===== config.mk =====
export PLATFORM = ihp-sg13g2
export DESIGN_NAME = sequenciador_notas
export DESIGN_NICKNAME = d
export VERILOG_FILES = /design/src/rtl/musica_pkg.sv /design/src/rtl/gerador_tick.sv /design/src/rtl/sequenciador_notas.sv
export SDC_FILE = /design/constraint.sdc
export NUM_CORES = 1
export LEC_CHECK = 0
export ABC_AREA = 1
export BUFFER_PORTS_ARGS = -buffer_cell sg13g2_buf_4
export CAP_MARGIN = 25
export CORE_ASPECT_RATIO = 1.25
export CORE_MARGIN = 20
export CORE_UTILIZATION = 54
export CTS_CLUSTER_DIAMETER = 100
export CTS_CLUSTER_SIZE = 8
export DETAILED_ROUTE_END_ITERATION = 10
export PLACE_DENSITY = 0.86
export SKIP_CTS_REPAIR_TIMING = 1
export SYNTH_ARGS = -nofsm -noshare
export SYNTH_HDL_FRONTEND = slang
export SYNTH_HIERARCHICAL = 1
export SYNTH_SLANG_ARGS = --single-unit

===== constraint.sdc =====
create_clock -name clk -period 1.5 [get_ports clk]
set_input_delay 0 -clock clk [delete_from_list [all_inputs] [get_ports clk]]
set_output_delay 0 -clock clk [all_outputs]
set_load 0.02 [all_outputs]

===== src/rtl/musica_pkg.sv =====
// Note codes, tone values, song entry layout, FSM states and the fixed melody ROM
// shared by the melody sequencer and its beat generator.
package musica_pkg;

    localparam logic [2:0] NOTA_OFF = 3'd0;
    localparam logic [2:0] NOTA_A   = 3'd1;
    localparam logic [2:0] NOTA_B   = 3'd2;
    localparam logic [2:0] NOTA_C   = 3'd3;
    localparam logic [2:0] NOTA_D   = 3'd4;
    localparam logic [2:0] NOTA_E   = 3'd5;
    localparam logic [2:0] NOTA_F   = 3'd6;
    localparam logic [2:0] NOTA_G   = 3'd7;

    localparam logic TOM_ALTO  = 1'b0;
    localparam logic TOM_BAIXO = 1'b1;

    // dur holds beats-1, so a note lasts dur+1 beats before its silent beat
    typedef struct packed {
        logic [2:0] nota;
        logic       tom;
        logic [2:0] dur;
    } entrada_t;

    typedef enum logic [1:0] {
        ST_IDLE = 2'd0,
        ST_PLAY = 2'd1,
        ST_GAP  = 2'd2
    } estado_t;

    localparam entrada_t SONG_ROM [16] = '{
        '{NOTA_C,   TOM_ALTO,  3'd1},
        '{NOTA_D,   TOM_ALTO,  3'd0},
        '{NOTA_E,   TOM_ALTO,  3'd0},
        '{NOTA_G,   TOM_BAIXO, 3'd2},
        '{NOTA_F,   TOM_ALTO,  3'd1},
        '{NOTA_E,   TOM_ALTO,  3'd0},
        '{NOTA_D,   TOM_ALTO,  3'd0},
        '{NOTA_OFF, TOM_ALTO,  3'd1},
        '{NOTA_A,   TOM_BAIXO, 3'd0},
        '{NOTA_B,   TOM_BAIXO, 3'd0},
        '{NOTA_C,   TOM_ALTO,  3'd2},
        '{NOTA_G,   TOM_ALTO,  3'd1},
        '{NOTA_F,   TOM_BAIXO, 3'd0},
        '{NOTA_E,   TOM_ALTO,  3'd0},
        '{NOTA_D,   TOM_ALTO,  3'd1},
        '{NOTA_C,   TOM_ALTO,  3'd3}
    };

endpackage


===== src/rtl/gerador_tick.sv =====
// Purpose: beat prescaler, counts 0..TICK_DIV-1 and flags the last count as the beat.
// Latency: beat is combinational from the count register; clr zeroes the count next edge.
// Backpressure: none; free-running whenever clr is low.
module gerador_tick #(
    parameter int TICK_DIV = 12_500_000
) (
    input  logic clk,
    input  logic rst_n,
    input  logic clr,
    output logic beat
);

    localparam int CW = (TICK_DIV > 2) ? $clog2(TICK_DIV) : 1;
    localparam logic [CW-1:0] CNT_MAX = CW'(TICK_DIV - 1);

    logic [CW-1:0] cnt;

    always_ff @(posedge clk or negedge rst_n) begin
        if (!rst_n) begin
            cnt <= '0;
        end else if (clr || cnt == CNT_MAX) begin
            cnt <= '0;
        end else begin
            cnt <= cnt + 1'b1;
        end
    end

    assign beat = (cnt == CNT_MAX);

endmodule


===== src/rtl/sequenciador_notas.sv =====
// Purpose: walks SONG_ROM driving note code {N1,N2,N3} and tone D, one silent beat after each note.
// Latency: start/stop sampled at an edge take effect on the outputs right after that edge.
// Backpressure: none; start while busy is ignored, stop always wins. SEQ_LOOP_EN selects looping playback.
module sequenciador_notas #(
    parameter int TICK_DIV = 12_500_000,
    parameter int SONG_LEN = 16
) (
    input  logic       clk,
    input  logic       rst_n,
    input  logic       start,
    input  logic       stop,
    output logic       N1,
    output logic       N2,
    output logic       N3,
    output logic       D,
    output logic       busy,
    output logic       done,
    output logic [3:0] idx
);

    import musica_pkg::*;

    localparam logic [3:0] IDX_ULTIMO = 4'(SONG_LEN - 1);

    estado_t    state, state_nxt;
    logic [2:0] beat_cnt, beat_cnt_nxt;
    logic [3:0] idx_nxt;
    logic [2:0] nota_nxt;
    logic       tom_nxt, busy_nxt, done_nxt;
    logic       beat;

    // Prescaler held at zero while idle so the first note gets full beats
    gerador_tick #(
        .TICK_DIV (TICK_DIV)
    ) u_tick (
        .clk   (clk),
        .rst_n (rst_n),
        .clr   (state == ST_IDLE),
        .beat  (beat)
    );

    always_comb begin
        state_nxt    = state;
        idx_nxt      = idx;
        beat_cnt_nxt = beat_cnt;
        done_nxt     = 1'b0;
        nota_nxt     = NOTA_OFF;
        tom_nxt      = TOM_ALTO;

        case (state)
            ST_IDLE: begin
                if (start) begin
                    state_nxt    = ST_PLAY;
                    idx_nxt      = '0;
                    beat_cnt_nxt = '0;
                end
            end
            ST_PLAY: begin
                if (beat) begin
                    if (beat_cnt == SONG_ROM[idx].dur) begin
                        state_nxt    = ST_GAP;
                        beat_cnt_nxt = '0;
                    end else begin
                        beat_cnt_nxt = beat_cnt + 3'd1;
                    end
                end
            end
            ST_GAP: begin
                if (beat) begin
                    if (idx == IDX_ULTIMO) begin
                        idx_nxt = '0;
`ifdef SEQ_LOOP_EN
                        state_nxt = ST_PLAY;
`else
                        state_nxt = ST_IDLE;
                        done_nxt  = 1'b1;
`endif
                    end else begin
                        state_nxt = ST_PLAY;
                        idx_nxt   = idx + 4'd1;
                    end
                end
            end
            default: begin
                state_nxt = ST_IDLE;
                idx_nxt   = '0;
            end
        endcase

        if (stop) begin
            state_nxt    = ST_IDLE;
            idx_nxt      = '0;
            beat_cnt_nxt = '0;
            done_nxt     = 1'b0;
        end

        // Outputs reflect the state being entered, so they register in step with it
        if (state_nxt == ST_PLAY) begin
            nota_nxt = SONG_ROM[idx_nxt].nota;
            tom_nxt  = SONG_ROM[idx_nxt].tom;
        end
        busy_nxt = (state_nxt != ST_IDLE);
    end

    always_ff @(posedge clk or negedge rst_n) begin
        if (!rst_n) begin
            state    <= ST_IDLE;
            beat_cnt <= '0;
            idx      <= '0;
            {N1, N2, N3} <= NOTA_OFF;
            D        <= TOM_ALTO;
            busy     <= 1'b0;
            done     <= 1'b0;
        end else begin
            state    <= state_nxt;
            beat_cnt <= beat_cnt_nxt;
            idx      <= idx_nxt;
            {N1, N2, N3} <= nota_nxt;
            D        <= tom_nxt;
            busy     <= busy_nxt;
            done     <= done_nxt;
        end
    end

endmodule


Word level (Yosys, flattened, before mapping)
Memories as Yosys holds them, arrays and structs flattened.
Index checks and enable logic that the tools add are counted.
Cells by class
  bitwise gates (word level): 2
  reductions and logical operators: 5
  equal/unequal tests: 8
  multiplexer cells: 28
  div/mod/pow operators: 0
  multipliers: 0
  add/subtract/negate cells: 3
  shift operators: 0
  order comparisons: 2
Operator list (number)
  $add 24x1->24 const B: 1
  $eq 24x24->1 const B: 1
  $mux 24: 1
  $mux 3: 7
  $mux 4: 4
  $mux 7: 2
  $pmux 4 s3: 1
  $ge 5x5->1 const B: 2
  $mux 2: 5
  $not 4->5: 2
  $mux 1: 6
  $ne 3x3->1 const B: 2
  $pmux 2 s3: 1
  $pmux 3 s2: 1
  $add 4x1->4 const B: 1
  $eq 2x1->1 const B: 2
  $eq 4x4->1 const B: 1
  $add 3x1->3 const B: 1
  $eq 3x3->1: 1
  $reduce_and 3->1: 1
  $reduce_bool 3->1: 1
  $eq 2x2->1 const B: 1
  $logic_not 2->1: 1
  $reduce_bool 2->1: 1
  $logic_or 1x1->1: 1
Word-level totals
  memories kept: 2
  bits in latches: 0
  bits in registers: 39
  output and inout port bits: 10
  bits of input ports: 4
  ROM bits: 224
  bits in writable memories: 0
Memories
  (no name shown): depth 16, width 7, read ports 1, clocked after memory_dff 0, wr ports 0, line sequenciador_notas.sv:100  | tom_nxt = SONG_ROM[idx_nxt].tom;
  (no name shown): depth 16, width 7, read ports 1, clocked after memory_dff 0, wr ports 0, line sequenciador_notas.sv:60  | if (beat_cnt == SONG_ROM[idx].dur) begin

Logic depth before layout (Yosys ltp)
Gate-level depths: netlist (run 1).
  depth in word-level cells: 11
  depth in mapped cells: 15
  depth with buffers taken out: 15

Hierarchy
Netlist (run 1), hierarchy kept.
By module, submodules not included
  gerador_tick: cells each 132, times used 1, area each 2043.0 um^2, sequential area each 1175.7 um^2
  sequenciador_notas: cells each 126, times used 1, area each 1714.6 um^2, sequential area each 734.8 um^2

Worst setup path after synthesis (run 1)
Ideal clock, no wire load.
  path kind: flip-flop to flip-flop
  start point: reg u_tick.cnt[0]
  end point: reg N2
  period minus slack after synthesis: 1637 ps
  cell stages (with the launch flop): 15
  required time: 1382 ps
  arrival time: 1519 ps
  setup time: 118 ps
  path slack: -137 ps
  cells stage by stage: dfrbpq_1 > nand3_1 > nor3_2 > inv_1 > nor4_1 > nand3_1 > nor2_1 > nor2_1 > nor2_2 > nand2_2 > inv_4 > nand2_2 > nand2_1 > nor2b_1 > nor2b_2
On the way
  cells in the longest elaborated chain, start to end: 9
Ends and longest elaborated chain
  from (decl): line gerador_tick.sv:16  | logic [CW-1:0] cnt;
  from (signal assigned): line gerador_tick.sv:24  | cnt <= cnt + 1'b1;
  $eq 24x24->1: line gerador_tick.sv:28  | assign beat = (cnt == CNT_MAX);
  net beat: line sequenciador_notas.sv:30  | logic beat;
  $mux 4: line sequenciador_notas.sv:69  | if (beat) begin
  $pmux 4 s3: line sequenciador_notas.sv:50  | case (state)
  $mux 4: line sequenciador_notas.sv:90  | if (stop) begin
  net idx_nxt[2]: line sequenciador_notas.sv:27  | logic [3:0] idx_nxt;
  $not 4->5 (not written as such): line sequenciador_notas.sv:99  | nota_nxt = SONG_ROM[idx_nxt].nota;
  $mem_v2 16x7
  $mux 7 (2 in series)
  $mux 3: line sequenciador_notas.sv:98  | if (state_nxt == ST_PLAY) begin
  net nota_nxt[1]: line sequenciador_notas.sv:28  | logic [2:0] nota_nxt;
  to (signal assigned): line sequenciador_notas.sv:118  | {N1, N2, N3} <= nota_nxt;
  to (decl): line sequenciador_notas.sv:13  | output logic N2,
The timed path passes the listed nets, and every way through them passes these cells. The select of a mux whose other input is x is not followed.
A chain may end at the register's enable or synchronous reset.

Worst setup path in the final report (run 1)
  start point: reg u_tick.cnt[1]
  end point: reg u_tick.cnt[23]
On the way
  cells in the longest elaborated chain, start to end: 3
Ends and longest elaborated chain
  parallel branches: the longest is 2 deep, another holds $add 24x1->24
  $mux 24 (*): line gerador_tick.sv:21  | end else if (clr || cnt == CNT_MAX) begin
Every way passes the cells marked *.

==> out/metrics.cfg, run 1 <==
[timing]
setup_slack_ns = -0.291
hold_viol = 0
tightest_slew_ns = 0.278
setup_violations = 25
maxSlewViolCount = 0
max_freq_mhz = 558
rsz0062_at_grt = yes
post-route-period-util_pct = 119
post-route-min-period_ns = 1.79
clock_skew_ns = 0.00448
hold_ws_ns = 0.0418
slew_headroom_pct = 88.9
drv_fanout = 0

[routing]
vias_per_cell = 5.75
ant_nets = 0
vias = 2020
drt_iter0_drc = 129
firstDrtPassIters = 4
wl_per_cell_um = 21.0
drc_errors = 0
routed_wl_mm = 7.38

[placed_design]
place_ws_ns = -0.152
globalplace.congestion = 0.483
hpwlAfterDp_mm = 5.29
io_buffers = 13
dp.cells = 325

[logic_synthesis]
synthTopCellsByCount = nand2_1 (40), dfrbpq_1 (39), nor2_1 (39), inv_1 (33), nor3_1 (22)
post-synth-top-count-cell = nand2_1
syn_nets = 262
ys_ff_latch = 39
ys_warn_count = 4
syn_inst = 258
post-synth-top-area-cell = dfrbpq_1
syn_avg_cell_area_um2 = 14.6
synth_area_leaders = dfrbpq_1 (51%), nand2_1 (7.7%), nor2_1 (7.5%)
synth_top_cell_area_share_pct = 50.8
seq_area_frac_synth_pct = 50.8
syn_area_um2 = 3760
synth_cell_types = 26
yosys_most_used_dff = dfrbpq_1

[floorplanning]
dieHeight_um = 133
core_area_um2 = 6470
pin_count = 14
die_w_um = 115
dieArea_um2 = 15300
row_count = 23
initial_utilization_pct = 58.1
n_tap_cell = 0

[global_routing]
antenna_found_initial = 0
grt-ovfl-total = 0
grt_util_metal3_pct = 9.17
grt_max_degree = 9
gr-max-usage-layer = Metal2
grt_pass1_vias = 1898
grtUsagemetal4_pct = 0.0308
use_metal2_pct = 18.1
grt_use_total_pct = 6.59
grt_pass1_wl_mm = 11.1

[finish]
syn2layout_area_growth_pct = 27.7
final_cell_count_no_fill = 351
n_antenna_cell = 0
final_nets = 356
layout-drive-gt1-share_pct = 29.1
utilization_pct = 74.2

[clock_network]
htreeDepth = 3
cts_sinks = 39
cts_buffer_depth = 2
cts-buffers-inserted = 9
cts_tree = built
clk_latency_ns = 0.23
clkTransAtPathRegs_ns = 0.04
cts_root_buf = buf_4

[pwr]
ir_drop_mv = 5.34
p_per_area_nw_per_um2 = 526
finalPower_mw = 2.52
p_leak_nw = 133

[setup_path]
start_kind = register
cp.arrival_ns = 1.89
cp-end-kind = register
path_max_fanout = 5
worstPathRequired_ns = 1.60
critPathKind = register to register

[worst_hold_path]
hp-class = input pin to register

[outcome]
status = finished with violations
violations = setup timing

[run]
maxCapViolations = 0

## cells by family (layout without fill, tap and decap cells)
| group | count (synthesis) | in the layout | synth area share (%) |
|---|---|---|---|
| AOI/OAI and AO/OA | 15 | 15 | 3.96 |
| xor gates and xnor gates | 4 | 4 | 1.55 |
| buffers and inverters | 39 | 132 | 6.33 |
| DFF | 39 | 39 | 50.8 |
| and+or+nand+nor | 161 | 161 | 37.3 |
## placed cells by master (no fill, tap or decap), drive strengths merged, types with 9 or more instances in the layout
cell type and instances:
buf 92, nor2b 10, nand3 18, nor2 47, nand2 49, nor3 26
a21oi 9, inv 39, dfrbpq 39
## path summary, 6_finish.rpt
kind / endpoint / startpoint / slack [ns] / cells past startpoint
worst max-delay path: u_tick/cnt[23]$_DFF_PN0_ / u_tick/cnt[1]$_DFF_PN0_ / -0.29 / 11
worst min-delay path: idx[1]$_DFF_PN0_ / stop / 0.04 / 3
worst max register to register: u_tick/cnt[23]$_DFF_PN0_ / u_tick/cnt[1]$_DFF_PN0_ / -0.29 / 11
worst min register to register: u_tick/cnt[12]$_DFF_PN0_ / u_tick/cnt[12]$_DFF_PN0_ / 0.31 / 2
max in group asynchronous: u_tick/cnt[12]$_DFF_PN0_ / rst_n / 0.71 / 4
min in group asynchronous: idx[2]$_DFF_PN0_ / rst_n / 0.36 / 2
## critical path, cell delays in order, from the launching register on
cell	delay, ns
dfrbpq_1	0.19
nand3_1	0.15
nor3_2	0.19
buf_1	0.11
nand4_1	0.16
nor3_2	0.15
nand4_1	0.13
buf_2	0.12
nor3_2	0.17
nand3_1	0.13
nand2_1	0.05
nor2b_1	0.09
## routing by layer
layer | vias up | wire, um
Metal1 | 1049 | -
Metal2 | 886 | 4060
Metal3 | 85 | 2760
Metal4 | 0 | 560
Metal5 | - | 0
## area by class of cell
class / instances / area (um^2)
Clock buffer: 9 / 131
Clock inverter: 1 / 5.44
Fill cell: 297 / 1670
Inverter: 38 / 245
Multi-Input combinational cell: 180 / 1770
Sequential cell: 39 / 1910
Timing Repair Buffer: 84 / 731
## sequential cells by signal, indices dropped and copies added (netlist names)
register,cells
beat_cnt,3
idx,4
busy,1
done,1
u_tick/cnt,24
D,1
N3,1
N2,1
N1,1
state,2
## where the power goes
part / total, mW / internal [mW] / switching [mW]
Sequential: 1.61 / 1.55 / 0.0521
Clock: 0.454 / 0.222 / 0.232
Combinational: 0.465 / 0.181 / 0.284
## stage by stage
stage | TNS, ns | area [um^2]
detailed placement | -1.22 | 4370
CTS | -1.51 | 4500
global route | -7.77 | 4800
finish | -4.33 | 4800
global placement | -0.394 | 4370
floorplan | 0 | 3780
(Power assumes the default switching activity.)
==> run 2, diff against run 1 <==
Settings changed: GPL_TIMING_DRIVEN set to 0, REMOVE_ABC_BUFFERS set to 1.
==> run 2 against run 1 <==
- the flow still finishes with violations (setup timing)
- sequential power is essentially flat
- total power down 2.3%
- design area shrank 6.7%
- global-route usage fell by 1.0 points
- routed wire length is 14% lower
- combinational power shrank 11%
- die area stayed put
- via count decreased by 10%
- critical path depth unchanged
- hold slack better by 0.018 ns
- clock skew is 0.0030 ns higher
- critical path type unchanged
- largest power group unchanged
- highest routed layer unchanged
==> out/metrics.cfg, run 2 (synthesis results as in run 1) <==
[outcome]
status = finished with violations
violations = setup timing

[finish]
n_antenna_cell = 0  ; unchanged
syn2layout_area_growth_pct = 19.2
final_nets = 317  ; -11%
reg_top3 = u_tick/cnt x24, idx x4, beat_cnt x3
max_flop_register = u_tick/cnt
utilization_pct = 69.2  ; -5.0 points
layout-drive-gt1-share_pct = 28.5  ; -0.53 points
largest_reg_flops = 24  ; unchanged
final_cell_mix = dfrbpq_1 (34), nand2_1 (34), inv_1 (32), nor2_1 (32), buf_4 (25)

[setup_path]
cp-end-kind = register
rr_endpoint = u_tick/cnt[21]$_DFF_PN0_
rr_worst_depth = 11  ; unchanged
path_max_fanout = 5  ; unchanged
critPathKind = register to register
rr_startpoint = u_tick/cnt[1]$_DFF_PN0_
r2r_slack_ns = -0.21  ; +0.09 ns
start_kind = register
worstPathRequired_ns = 1.60  ; about the same
cp.arrival_ns = 1.81  ; -0.08 ns

[routing]
vias = 1814  ; -10%
ant_nets = 0  ; unchanged
drt_iter0_drc = 136  ; +5.4%
drc_errors = 0  ; unchanged
firstDrtPassIters = 4  ; unchanged
wl_per_cell_um = 20.5  ; -2.7%
vias_per_cell = 5.81  ; +1.0%
routed_wl_mm = 6.38  ; -14%

[global_routing]
antenna_found_initial = 0  ; unchanged
grt_max_degree = 9  ; unchanged
grt_pass1_wl_mm = 9.31  ; -16%
grt_pass1_vias = 1604  ; -15%
grt_use_total_pct = 5.58  ; -1.0 points
grt-ovfl-total = 0  ; unchanged

[clock_network]
cts_root_buf = buf_4
cts_buffer_depth = 2  ; unchanged
clk_latency_ns = 0.23  ; about the same
clkTransAtPathRegs_ns = 0.04  ; about the same
cts_sinks = 39  ; unchanged
cts-buffers-inserted = 9  ; unchanged
cts_tree = built
htreeDepth = 3  ; unchanged

[worst_hold_path]
holdCritStartpoint = stop
hp-class = input pin to register
hold_depth = 4  ; +1
min_delay_worst_endpoint = idx[2]$_DFF_PN0_

[timing]
post-route-min-period_ns = 1.71  ; -0.0862 ns
maxSlewViolCount = 0  ; unchanged
tightest_slew_ns = 0.265  ; -0.0132 ns
rsz0062_at_grt = yes
drv_fanout = 0  ; unchanged
hold_viol = 0  ; unchanged
setup_violations = 16  ; -36%
hold_ws_ns = 0.0596  ; +0.0177 ns
clock_skew_ns = 0.00751  ; +0.00303 ns
max_freq_mhz = 586  ; +5.1%
post-route-period-util_pct = 114  ; -5.7 points
slew_headroom_pct = 89.5  ; +0.53 points
setup_slack_ns = -0.205  ; +0.0862 ns

[floorplanning]
dieHeight_um = 133  ; unchanged
row_count = 23  ; unchanged
dieArea_um2 = 15300  ; unchanged
n_tap_cell = 0  ; unchanged
die_w_um = 115  ; unchanged
pin_count = 14  ; unchanged
initial_utilization_pct = 58.1  ; unchanged
core_area_um2 = 6470  ; unchanged

[pwr]
p_per_area_nw_per_um2 = 551  ; +4.7%
ir_drop_mv = 8.82  ; +65%
p_leak_nw = 150  ; +13%

[run]
maxCapViolations = 0  ; unchanged

[placed_design]
hpwlAfterDp_mm = 4.35  ; -18%
io_buffers = 13  ; unchanged
globalplace.congestion = 0.492  ; +1.7%

==> run 2: cell type report <==
| cell class | instances | area, um^2 |
|---|---|---|
| Timing Repair Buffer | 45 | 477 |
| Inverter | 38 | 234 |
| Multi-Input combinational cell | 180 | 1710 |
| Clock buffer | 9 | 131 |
| Clock inverter | 1 | 5.44 |
| Sequential cell | 39 | 1920 |
| Fill cell | 309 | 1990 |
==> run 2: report_power, final <==
group | switching [mW] | internal (mW) | total, mW
sequential | 0.0548 | 1.56 | 1.61
clock | 0.218 | 0.221 | 0.439
combinational | 0.248 | 0.168 | 0.416
==> run 2: critical path, stage by stage (launching register included) <==
cell	delay (ns)
dfrbpq_2	0.19
nand3_1	0.14
nor3_2	0.16
nand4_1	0.19
nor3_2	0.16
nand4_1	0.16
buf_4	0.12
nor3_2	0.16
buf_2	0.13
nand2_1	0.08
nand2_1	0.06
a21oi_1	0.04
==> run 2: worst max path at each step <==
| stage | cells past startpoint | slack [ns] | end | startpoint |
|---|---|---|---|---|
| 2_1_floorplan | 14 | -0.14 | N2$_DFF_PN0_ | u_tick/cnt[0]$_DFF_PN0_ |
| 3_3_place_gp | 13 | -0.45 | D$_DFF_PN0_ | u_tick/cnt[0]$_DFF_PN0_ |
| 3_5_place_dp | 9 | -0.48 | u_tick/cnt[12]$_DFF_PN0_ | u_tick/cnt[19]$_DFF_PN0_ |
| 4_1_cts | 9 | -0.48 | u_tick/cnt[12]$_DFF_PN0_ | u_tick/cnt[0]$_DFF_PN0_ |
| 5_1_grt | 11 | -0.33 | u_tick/cnt[21]$_DFF_PN0_ | u_tick/cnt[1]$_DFF_PN0_ |
| 6_report | 11 | -0.21 | u_tick/cnt[21]$_DFF_PN0_ | u_tick/cnt[1]$_DFF_PN0_ |
==> run 2: layer usage <==
metal,track usage [%],up-vias,routed length (um)
Metal5,0,-,0
Metal4,0,0,291
Metal2,14.7,799,3670
Metal1,-,965,-
Metal3,8.27,50,2420
==> run 2: stage by stage <==
step,std cells,TNS [ns],power [mW],setup WS [ns],instance area [um^2]
6_report,312,-2.23,2.47,-0.205,4480
5_1_grt,312,-4.25,2.57,-0.327,4480
4_1_cts,289,-10.81,2.45,-0.480,4140
3_5_place_dp,279,-10.78,2.01,-0.481,4000
3_3_place_gp,270,-9.82,1.98,-0.449,3940
2_1_floorplan,257,-0.546,1.86,-0.137,3750
==> run 3, diff against run 2 <==
Settings changed: CORE_UTILIZATION 54 to 64, PLACE_DENSITY 0.86 to 0.94.
Clock period 1.5 ns to 2.05 ns, I/O delays scaled along.
==> run 3 against run 2 <==
- the run now ends clean
- combinational power down 32%
- flip-flop and latch count unchanged
- sequential power shrank 27%
- maximum frequency shrank 10%
- largest power group unchanged
- highest routed layer is now Metal5
==> out/metrics.cfg, run 3 (synthesis results as in run 1) <==
[clock_network]
clkTransAtPathRegs_ns = 0.04  ; about the same
cts_root_buf = buf_4
htreeDepth = 3  ; unchanged
cts_sinks = 39  ; unchanged
cts_tree = built
cts_buffer_depth = 2  ; unchanged
cts-buffers-inserted = 9  ; unchanged
clk_latency_ns = 0.22  ; about the same

[finish]
final_cell_area_um2 = 4200  ; -6.2%
final_common_cell = nand2_1
final_cell_mix = nand2_1 (40), dfrbpq_1 (39), nor2_1 (39), inv_1 (34), buf_4 (22)
largest_reg_flops = 24  ; unchanged
max_flop_register = u_tick/cnt
layout-drive-gt1-share_pct = 18.4  ; -10 points
reg_top3 = u_tick/cnt x24, idx x4, beat_cnt x3
utilization_pct = 77.6  ; +8.4 points
n_antenna_cell = 0  ; unchanged
final_nets = 298  ; -6.0%
syn2layout_area_growth_pct = 11.7

[routing]
drt_iter0_drc = 145  ; +6.6%
vias_per_cell = 5.99  ; +3.1%
routed_wl_mm = 5.96  ; -6.6%
drc_errors = 0  ; unchanged
wl_per_cell_um = 20.3  ; -0.54%
vias = 1756  ; -3.2%
firstDrtPassIters = 5  ; +1
ant_nets = 0  ; unchanged

[timing]
tightest_slew_ns = 0.246  ; -0.0188 ns
hold_viol = 0  ; unchanged
setup_violations = 0  ; -16
post-route-period-util_pct = 92.7  ; -21 points
post-route-min-period_ns = 1.90  ; +0.194 ns
hold_ws_ns = 0.122  ; +0.0620 ns
maxSlewViolCount = 0  ; unchanged
fin_tns_setup_ns = 0  ; +2.23 ns
slew_headroom_pct = 90.2  ; +0.75 points
clock_skew_ns = 0.00575  ; -0.00176 ns
drv_fanout = 0  ; unchanged
rsz0062_at_grt = no
max_freq_mhz = 526  ; -10%

[floorplanning]
dieArea_um2 = 13600  ; -11%
core_area_um2 = 5410  ; -16%
row_count = 21  ; -8.7%
initial_utilization_pct = 69.5  ; +11 points
pin_count = 14  ; unchanged
n_tap_cell = 0  ; unchanged
dieHeight_um = 126  ; -5.7%
die_w_um = 109  ; -5.3%

[pwr]
p_per_area_nw_per_um2 = 424  ; -23%
ir_drop_mv = 4.38  ; -50%
p_leak_nw = 95.0  ; -37%

[placed_design]
hpwlAfterDp_mm = 4.55  ; +4.5%
post_dp_cell_area_um2 = 4000  ; -0.18%
globalplace.congestion = 0.483  ; -1.7%
io_buffers = 13  ; unchanged

[setup_path]
cp.arrival_ns = 2.01  ; +0.20 ns
critPathKind = register to register
path_max_fanout = 5  ; unchanged
start_kind = register
cp-end-kind = register
worstPathRequired_ns = 2.16  ; +0.56 ns

[worst_hold_path]
hp-class = input pin to async pin

[global_routing]
antenna_found_initial = 0  ; unchanged
grt_pass1_vias = 1653  ; +3.1%
grt-ovfl-total = 0  ; unchanged
grt_max_degree = 9  ; unchanged
grt_use_total_pct = 6.49  ; +0.92 points
grt_pass1_wl_mm = 9.69  ; +4.1%

[outcome]
status = complete, no violations

[run]
maxCapViolations = 0  ; unchanged

## run 3: final cells by class
type | instances | area, um^2
inverter | 38 | 230
clock inverter | 1 | 5.44
fill | 248 | 1210
timing repair buffer | 26 | 294
sequential | 39 | 1910
multi-input combinational | 180 | 1630
clock buffer | 9 | 131
## run 3: path summary, 6_finish.rpt
check	start	end	slack, ns	depth (start not counted)
min	rst_n	u_tick/cnt[7]$_DFF_PN0_	0.12	2
min reg2reg	u_tick/cnt[0]$_DFF_PN0_	u_tick/cnt[0]$_DFF_PN0_	0.30	1
max in group asynchronous	rst_n	u_tick/cnt[11]$_DFF_PN0_	1.38	4
max	u_tick/cnt[0]$_DFF_PN0_	u_tick/cnt[23]$_DFF_PN0_	0.15	10
max reg2reg	u_tick/cnt[0]$_DFF_PN0_	u_tick/cnt[23]$_DFF_PN0_	0.15	10
min in group clk	start	idx[1]$_DFF_PN0_	0.14	4
## run 3: stage by stage
step	setup slack, ns	instances	power, mW
final	0.150	293	1.78
after global routing	0.000689	293	1.86
after CTS	0.00681	288	1.79
after detailed placement	0.0349	278	1.47
after global placement	0.133	270	1.45
after floorplan	0.413	257	1.36
## run 3: metal layers
metal | wire, um | vias to the layer above | global-route usage, % | part of all wire, %
Metal1 | - | 933 | - | -
Metal2 | 3450 | 765 | 19.5 | 58
Metal3 | 2160 | 55 | 8.17 | 36
Metal4 | 332 | 3 | 0 | 5.6
Metal5 | 21 | - | 0 | 0.35
## run 3: power breakdown
part / switching, mW / internal [mW] / total, mW
Sequential: 0.0398 / 1.13 / 1.17
Combinational: 0.173 / 0.111 / 0.283
Clock: 0.162 / 0.162 / 0.324
Total: 0.374 / 1.41 / 1.78
## run 3: worst max-delay path, cell delays in order, from the launching register on
cell	delay, ns
dfrbpq_1	0.21
nand3_1	0.16
nor3_2	0.18
nand4_1	0.26
nor3_2	0.17
nand4_1	0.25
nor3_2	0.22
buf_2	0.14
nand4_1	0.10
nand2_1	0.06
nor2b_1	0.04
